$ cat config.mk
export PLATFORM = ihp-sg13g2
export DESIGN_NAME = bus2wb_bridge
export DESIGN_NICKNAME = d
export VERILOG_FILES = /design/src/rtl/bus2wb_bridge.sv
export SDC_FILE = /design/constraint.sdc
export NUM_CORES = 1
export LEC_CHECK = 0
export ABC_AREA = 1
export BUFFER_PORTS_ARGS = -buffer_cell sg13g2_buf_4
export CAP_MARGIN = 15
export CORE_MARGIN = 20
export CORE_UTILIZATION = 55
export CTS_CLUSTER_SIZE = 4
export DETAILED_ROUTE_END_ITERATION = 12
export PLACE_DENSITY = 0.95
export SLEW_MARGIN = 20
export SYNTH_ARGS = -nofsm -noshare
export SYNTH_HDL_FRONTEND = slang
export SYNTH_SLANG_ARGS = --single-unit
$ cat constraint.sdc
create_clock -name i_CLK -period 1.2 [get_ports i_CLK]
set_input_delay 0.24 -clock i_CLK [delete_from_list [all_inputs] [get_ports i_CLK]]
set_output_delay 0.24 -clock i_CLK [all_outputs]
set_load 0.03 [all_outputs]
$ cat src/rtl/bus2wb_bridge.sv
// Bridge from the native request/grant bus to a Wishbone classic master.
// Latency: request sampled at edge 0, STB in cycle 1, ACK in cycle k, GNT in cycle k+1 (min 2).
// Backpressure: the native master holds REQ until GNT; Wishbone stalls by withholding ACK.
//
// Ports: i_CLK/i_RSTn (sync, active-low); native side i_CE, i_REQ, i_WE, i_RE, i_HB,
//        i_ADDR, i_WDATA -> o_RDATA, o_GNT, o_ERR; Wishbone side o_WB_ADDR, o_WB_DATA,
//        o_WB_WE, o_WB_SEL, o_WB_STB, o_WB_CYC <- i_WB_DATA, i_WB_ACK.
// Optional feature: define BUS2WB_TIMEOUT_EN to abort cycles that see no ACK within
//        TIMEOUT_CYCLES cycles (o_ERR pulses with GNT, o_RDATA = 32'hDEADBEEF).
module bus2wb_bridge #(
    parameter int ADDR_WIDTH     = 32,
    parameter int TIMEOUT_CYCLES = 255
) (
    input  logic                  i_CLK,
    input  logic                  i_RSTn,
    input  logic                  i_CE,
    input  logic                  i_REQ,
    input  logic                  i_WE,
    input  logic                  i_RE,
    input  logic [1:0]            i_HB,
    input  logic [ADDR_WIDTH-1:0] i_ADDR,
    input  logic [31:0]           i_WDATA,
    output logic [31:0]           o_RDATA,
    output logic                  o_GNT,
    output logic                  o_ERR,
    output logic [ADDR_WIDTH-1:0] o_WB_ADDR,
    output logic [31:0]           o_WB_DATA,
    input  logic [31:0]           i_WB_DATA,
    output logic                  o_WB_WE,
    output logic [3:0]            o_WB_SEL,
    output logic                  o_WB_STB,
    output logic                  o_WB_CYC,
    input  logic                  i_WB_ACK
);

    if (TIMEOUT_CYCLES < 1 || TIMEOUT_CYCLES > 255) begin : g_bad_timeout
        $error("bus2wb_bridge: TIMEOUT_CYCLES must lie in 1..255");
    end

    typedef enum logic [1:0] {IDLE, CYCLE, RESP} state_t;

    state_t      state_q;
    logic [1:0]  size_q;     // access size of the transaction in flight
    logic [1:0]  lsb_q;      // byte offset used to pick the read lane

    logic        start;
    logic [3:0]  sel_d;
    logic [31:0] wdata_d;
    logic [31:0] rdata_d;

    assign start = i_CE & i_REQ & (i_WE | i_RE);

    // Lane enables and replicated write data from the incoming request.
    // Halfword ignores addr[0]; word ignores addr[1:0].
    always_comb begin
        sel_d   = 4'b1111;
        wdata_d = i_WDATA;
        case (i_HB)
            2'b00: begin
                sel_d   = 4'b0001 << i_ADDR[1:0];
                wdata_d = {4{i_WDATA[7:0]}};
            end
            2'b01: begin
                sel_d   = 4'b0011 << {i_ADDR[1], 1'b0};
                wdata_d = {2{i_WDATA[15:0]}};
            end
            default: ;
        endcase
    end

    // Read lane selection: shift the addressed lane down to bit 0, zero-extend.
    always_comb begin
        rdata_d = i_WB_DATA;
        case (size_q)
            2'b00:   rdata_d = {24'h0, i_WB_DATA[{lsb_q, 3'b000} +: 8]};
            2'b01:   rdata_d = {16'h0, i_WB_DATA[{lsb_q[1], 4'b0000} +: 16]};
            default: ;
        endcase
    end

`ifdef BUS2WB_TIMEOUT_EN
    localparam logic [7:0] TO_LAST = 8'(TIMEOUT_CYCLES - 1);
    logic [7:0] cnt_q;       // CYCLE cycles elapsed without ACK
`else
    assign o_ERR = 1'b0;
`endif

    always_ff @(posedge i_CLK) begin
        if (!i_RSTn) begin
            state_q   <= IDLE;
            size_q    <= 2'b00;
            lsb_q     <= 2'b00;
            o_GNT     <= 1'b0;
            o_RDATA   <= 32'h0;
            o_WB_ADDR <= '0;
            o_WB_DATA <= 32'h0;
            o_WB_WE   <= 1'b0;
            o_WB_SEL  <= 4'h0;
            o_WB_STB  <= 1'b0;
            o_WB_CYC  <= 1'b0;
`ifdef BUS2WB_TIMEOUT_EN
            cnt_q     <= 8'h0;
            o_ERR     <= 1'b0;
`endif
        end else begin
            o_GNT <= 1'b0;
`ifdef BUS2WB_TIMEOUT_EN
            o_ERR <= 1'b0;
`endif
            case (state_q)
                IDLE: begin
                    if (start) begin
                        state_q   <= CYCLE;
                        size_q    <= i_HB;
                        lsb_q     <= i_ADDR[1:0];
                        o_WB_ADDR <= {i_ADDR[ADDR_WIDTH-1:2], 2'b00};
                        o_WB_DATA <= wdata_d;
                        o_WB_SEL  <= sel_d;
                        o_WB_WE   <= i_WE;   // write wins when both strobes are set
                        o_WB_CYC  <= 1'b1;
                        o_WB_STB  <= 1'b1;
`ifdef BUS2WB_TIMEOUT_EN
                        cnt_q     <= 8'h0;
`endif
                    end
                end
                CYCLE: begin
                    if (i_WB_ACK) begin
                        state_q  <= RESP;
                        o_RDATA  <= rdata_d;
                        o_GNT    <= 1'b1;
                        o_WB_CYC <= 1'b0;
                        o_WB_STB <= 1'b0;
                    end
`ifdef BUS2WB_TIMEOUT_EN
                    // Count reaches TIMEOUT_CYCLES on this cycle: STB has been up
                    // for exactly TIMEOUT_CYCLES cycles, so abort. A late ACK in
                    // this same cycle is taken by the branch above.
                    else if (cnt_q == TO_LAST) begin
                        state_q  <= RESP;
                        o_RDATA  <= 32'hDEADBEEF;
                        o_GNT    <= 1'b1;
                        o_ERR    <= 1'b1;
                        o_WB_CYC <= 1'b0;
                        o_WB_STB <= 1'b0;
                    end else begin
                        cnt_q <= cnt_q + 8'd1;
                    end
`endif
                end
                RESP:    state_q <= IDLE;
                default: state_q <= IDLE;
            endcase
        end
    end

endmodule

# ---- Word-level counts from Yosys, hierarchy flattened
# Index checks and enable logic that the tools add are counted.
dict set report word_totals {
  regBits 107
  latchBits 0
  ram_bits 0
  romBits 0
  in_bits 105
  output_inout_bits 105
  wordCells 41
  memories 0
}
dict set report classes {
  add_sub_neg 0
  n_mul 0
  div 0
  n_lt_le_gt_ge 0
  n_eq_ne 5
  shift 4
  muxes 10
  n_bitwise 3
  reduce_logical 9
}
# op count
set op_table {}
lappend op_table {{one-hot mux 32 bit (2 select lines)} 2}
lappend op_table {{indexed part select 32 x 6 -> 16 bit} 1}
lappend op_table {{indexed part select 32 x 6 -> 8 bit} 1}
lappend op_table {{one-hot mux 4 bit (2 select lines)} 1}
lappend op_table {{AND reduction 2 bit} 4}
lappend op_table {{== test 2 x 1 -> 1 bit, second input constant} 3}
lappend op_table {{logical NOT 2 bit} 3}
lappend op_table {{two-way mux 2 bit} 2}
lappend op_table {{!= test 2 bit, second input constant} 2}
lappend op_table {{one-hot mux 2 bit (2 select lines)} 1}
lappend op_table {{left shift 1 x 2 -> 4 bit, first input constant} 1}
lappend op_table {{left shift 2 x 2 -> 4 bit, first input constant} 1}
lappend op_table {{two-way mux 1 bit} 3}
lappend op_table {{AND reduction 3 bit} 1}
lappend op_table {{bitwise AND 1 bit} 2}
lappend op_table {{one-hot mux 1 bit (2 select lines)} 1}
lappend op_table {{nonzero test 2 bit} 1}
lappend op_table {{bitwise OR 1 bit} 1}

# ---- Longest topological paths before layout
dict set report logic_depth {
  word_depth 4
  ltp_mapped 8
}

# ---- Worst setup path before layout
# No wires, ideal clock.
dict set report synth_timing {
  kind {input to register}
  startpoint {input port i_REQ}
  endpoint {register size_q[1]}
  setup_ps 126
  arrival_ps 759
  t_required_ps 1074
  path_slack_ps 315
  path_stages 8
  path_cell_list {nand2_1 nor2_1 nand2b_1 buf_4 inv_2 buf_4 nand2_1 a21oi_1}
}
dict set report synth_via {
  elab_chain_cells 3
}
# item line
set synth_rtl {}
lappend synth_rtl {{start: declaration} 17} ;# input logic i_REQ,
lappend synth_rtl {{bitwise AND 1 bit (2 in a row)} 51} ;# assign start = i_CE & i_REQ & (i_WE | i_RE);
lappend synth_rtl {{AND reduction 2 bit (no line)} -}
lappend synth_rtl {{end signal: assignment} 114} ;# size_q <= i_HB;
lappend synth_rtl {{end: declaration} 43} ;# logic [1:0] size_q;
# Every way passes these cells.
# A chain may end at the register's enable or synchronous reset.

# ---- Worst setup path after layout
dict set report layout_timing {
  startpoint {register state_q[1]}
  endpoint {register o_WB_SEL[0]}
}
dict set report layout_via {
  elab_chain_cells 2
}
# item line
set layout_rtl {}
lappend layout_rtl {{start: declaration} 42} ;# state_t state_q;
lappend layout_rtl {{start signal: assignment} 90} ;# state_q <= IDLE;
lappend layout_rtl {{start signal: assignment} 113} ;# state_q <= CYCLE;
lappend layout_rtl {{start signal: assignment} 129} ;# state_q <= RESP;
lappend layout_rtl {{logical NOT 2 bit} 110} ;# case (state_q)
lappend layout_rtl {{AND reduction 2 bit (no line)} -}
lappend layout_rtl {{end signal: assignment} 118} ;# o_WB_SEL <= sel_d;
lappend layout_rtl {{end: declaration} 30} ;# output logic [3:0] o_WB_SEL,
# Every way passes these cells.

==> impl_metrics.yaml <==
synthesis:
  syn_area_mm2: 0.00970
  synth.avg_cell_area_um2: 15.1
  seq_area_frac_synth: 0.541
  netlist_top_cells_area: "dfrbpq_1, nand2_1, o21ai_1, a21oi_1, inv_1"
  synth_top_area_share: 0.541
  ys_warn_count: 1
  ys_types: 20
  netlist.top_cell.by_area: "dfrbpq_1"
  ys.flop_type: "dfrbpq_1"
  syn_inst: 641
  ys_ff_latch: 107
clocking:
  cts_tree: "done"
  postCtsSetupRepairBufs: 0
  worstSkewPairLatency_ns: 0.33
  cts_sinks: 107
  htree_levels: 4
  numCtsBuffers: 17
  clk_pin_slew_ns: 0.04
  cts.path.max_buffers: 2
  cts_root_buf: "buf_4"
power:
  p_per_area_mw_per_mm2: 574
  totalPowerFinal_mw: 8.01
  p_leak_nw: 298
  vdd_drop_max_mv: 10.9
sta:
  hold_violations: 0
  setup_ws_ns: 0.146
  fin_crit_sh: 0.878
  tns_ns: 0
  fmax_ghz: 0.949
  drv_fanout: 1
  rsz0062_at_grt: "no"
  slew_headroom: 0.920
  setup_violations: 0
  clock_skew_ns: 0.00550
  drv_slew: 0
  tightest_slew_ns: 0.201
  finalCriticalPeriod_ns: 1.05
drt:
  drt_iter0_drc: 378
  metal2_length_um: 13300
  drc: 0
  drt_wl_total_um: 24600
  vias_per_cell: 5.25
  vias: 5234
  ant_nets: 0
  drt_pass1_iterations: 5
  wire_per_inst_um: 24.7
  wl_metal4_um: 1130
  wl_metal3_um: 10200
finish:
  diodes: 0
  layout.filler_cells: 717
  final_nets: 1099
  drive_above_1_share: 0.256
  syn2layout_area_growth_pct: 43.9
die:
  core_area_mm2: 0.0170
  dieHeight_um: 173
  tap_cells: 0
  ios: 210
  die_area_mm2: 0.0299
  row_count: 34
  start_util: 0.569
  die-width_um: 173
min_path:
  hold_path_depth: 3
  holdCritPathClass: "in2reg"
  holdPathEnd: "o_RDATA[25]$_SDFFE_PN0P_"
  holdCritStartpoint: "i_WB_DATA[25]"
global_route:
  antenna_found_initial: 0
  grt_max_degree: 17
  grt_pass1_vias: 5208
  grtUsageTotal: 0.111
  overflow: 0
  grt_pass1_wl_um: 36400
flow_run:
  maxCapViolations: 0
worst_setup_path:
  r2r_end: "o_WB_SEL[0]$_SDFFE_PN0P_"
  r2r_start: "state_q[1]$_SDFFE_PN0P_"
  arrival_ns: 1.25
  rrSetupSlack_ns: 0.15
  endpoint_kind: "register"
  start_kind: "register"
  crit_fanout: 8
  worst-r2r-cell-count: 6
  crit_type: "reg2reg"
  cp.required_ns: 1.39
placed_design:
  pre_cts_slack_ns: 0.0469
  io_buffers: 206
  gp_congestion: 0.593
  hpwl_um: 20800
run_status:
  violations: "max-fanout violations"
  status: "complete, but fails checks"
critical path, stage by stage (launching register included):
cell	delay, ns
dfrbpq_1	0.20
nand2b_1	0.10
nand2b_1	0.10
buf_1	0.16
buf_1	0.20
nor2_1	0.07
nor3_1	0.09
metrics by stage:
step | hold slack [ns] | util | cells | cell area (um2)
3_5_place_dp | 0.281 | 0.795 | 975 | 13500
2_1_floorplan | 0.275 | - | 749 | 10500
5_1_grt | 0.0681 | 0.820 | 997 | 14000
6_report | 0.0886 | 0.820 | 997 | 14000
3_3_place_gp | 0.277 | 0.795 | 975 | 13500
4_1_cts | 0.0695 | 0.820 | 997 | 14000
sequential cells by signal (all words and copies together) (netlist names):
signal	flops
o_WB_SEL	4
o_RDATA	32
lsb_q	2
o_GNT	1
o_WB_DATA	32
o_WB_WE	1
state_q	2
size_q	2
o_WB_CYC	1
o_WB_ADDR	30
routing by layer:
metal   track usage  up-vias  share of wire
Metal5            0        -              0
Metal4      0.00386        0          0.046
Metal2        0.292     2316           0.54
Metal1            -     2752              -
Metal3        0.161      166           0.41
final cells by class:
cell class / instances / area [um2] / area share
flip-flops and latches: 107 / 5240 / 0.376
clock inverters: 5 / 27.2 / 0.00195
clock buffers: 17 / 392 / 0.0281
repair buffers: 274 / 3580 / 0.256
inverters: 64 / 357 / 0.0256
tie cells: 110 / 798 / 0.0572
multi-input cells: 420 / 3560 / 0.255
timing repair:
item / 4_1_cts / 5_1_grt
endpoints found under the setup margin: 0 / 1
resized for setup: 0 / 1
hold buffers: 0 / 0
power breakdown:
group,switching (mW),internal [mW]
clock,0.853,1.02
sequential,0.0650,5.03
combinational,0.569,0.477
cells by family (layout without fill, tap and decap cells):
group | count (synthesis) | count (layout) | synth area share
AO/OA/AOI/OAI | 163 | 163 | 0.154
other | 2 | 110 | 0.00150
AND/OR/NAND/NOR | 257 | 257 | 0.213
buffers and inverters | 112 | 360 | 0.0908
flip-flops | 107 | 107 | 0.541
cells in the final DEF, fill, tap and decap left out:
cell type,synthesis,layout
nand3_1,34,34
o21ai_1,80,80
a22oi_1,10,10
nand2_1,125,125
dfrbpq_2,0,1
buf_8,5,17
tielo,1,3
nor2_2,7,7
a21oi_1,73,73
inv_1,59,64
buf_1,22,51
nand2_2,2,2
nand2b_1,12,12
dfrbpq_1,107,106
nor2b_1,35,35
buf_2,11,7
nor2_1,32,32
buf_4,10,216
nor3_1,10,10
tiehi,1,107
inv_2,5,5
worst max path at each step:
stage                                  startpoint                  endpoint  slack [ns]  cells after the start
final                     state_q[1]$_SDFFE_PN0P_  o_WB_SEL[0]$_SDFFE_PN0P_        0.15                      6
after global routing      state_q[1]$_SDFFE_PN0P_    size_q[1]$_SDFFE_PN0P_        0.04                      6
after CTS                   lsb_q[1]$_SDFFE_PN0P_   o_RDATA[5]$_SDFFE_PN0P_        0.12                      8
after detailed placement                     i_WE  o_WB_SEL[0]$_SDFFE_PN0P_        0.05                      8
after global placement                      i_REQ    size_q[0]$_SDFFE_PN0P_        0.09                      8
after floorplan                             i_REQ    size_q[1]$_SDFFE_PN0P_        0.31                      8
cell usage after synthesis, types with 10 or more instances:
library cell  count
buf_1            22
nor3_1           10
nor2b_1          35
dfrbpq_1        107
buf_4            10
inv_1            59
nor2_1           32
nand3_1          34
nand2_1         125
o21ai_1          80
nand2b_1         12
a21oi_1          73
a22oi_1          10
buf_2            11
Power figures use the tool's default switching activity.
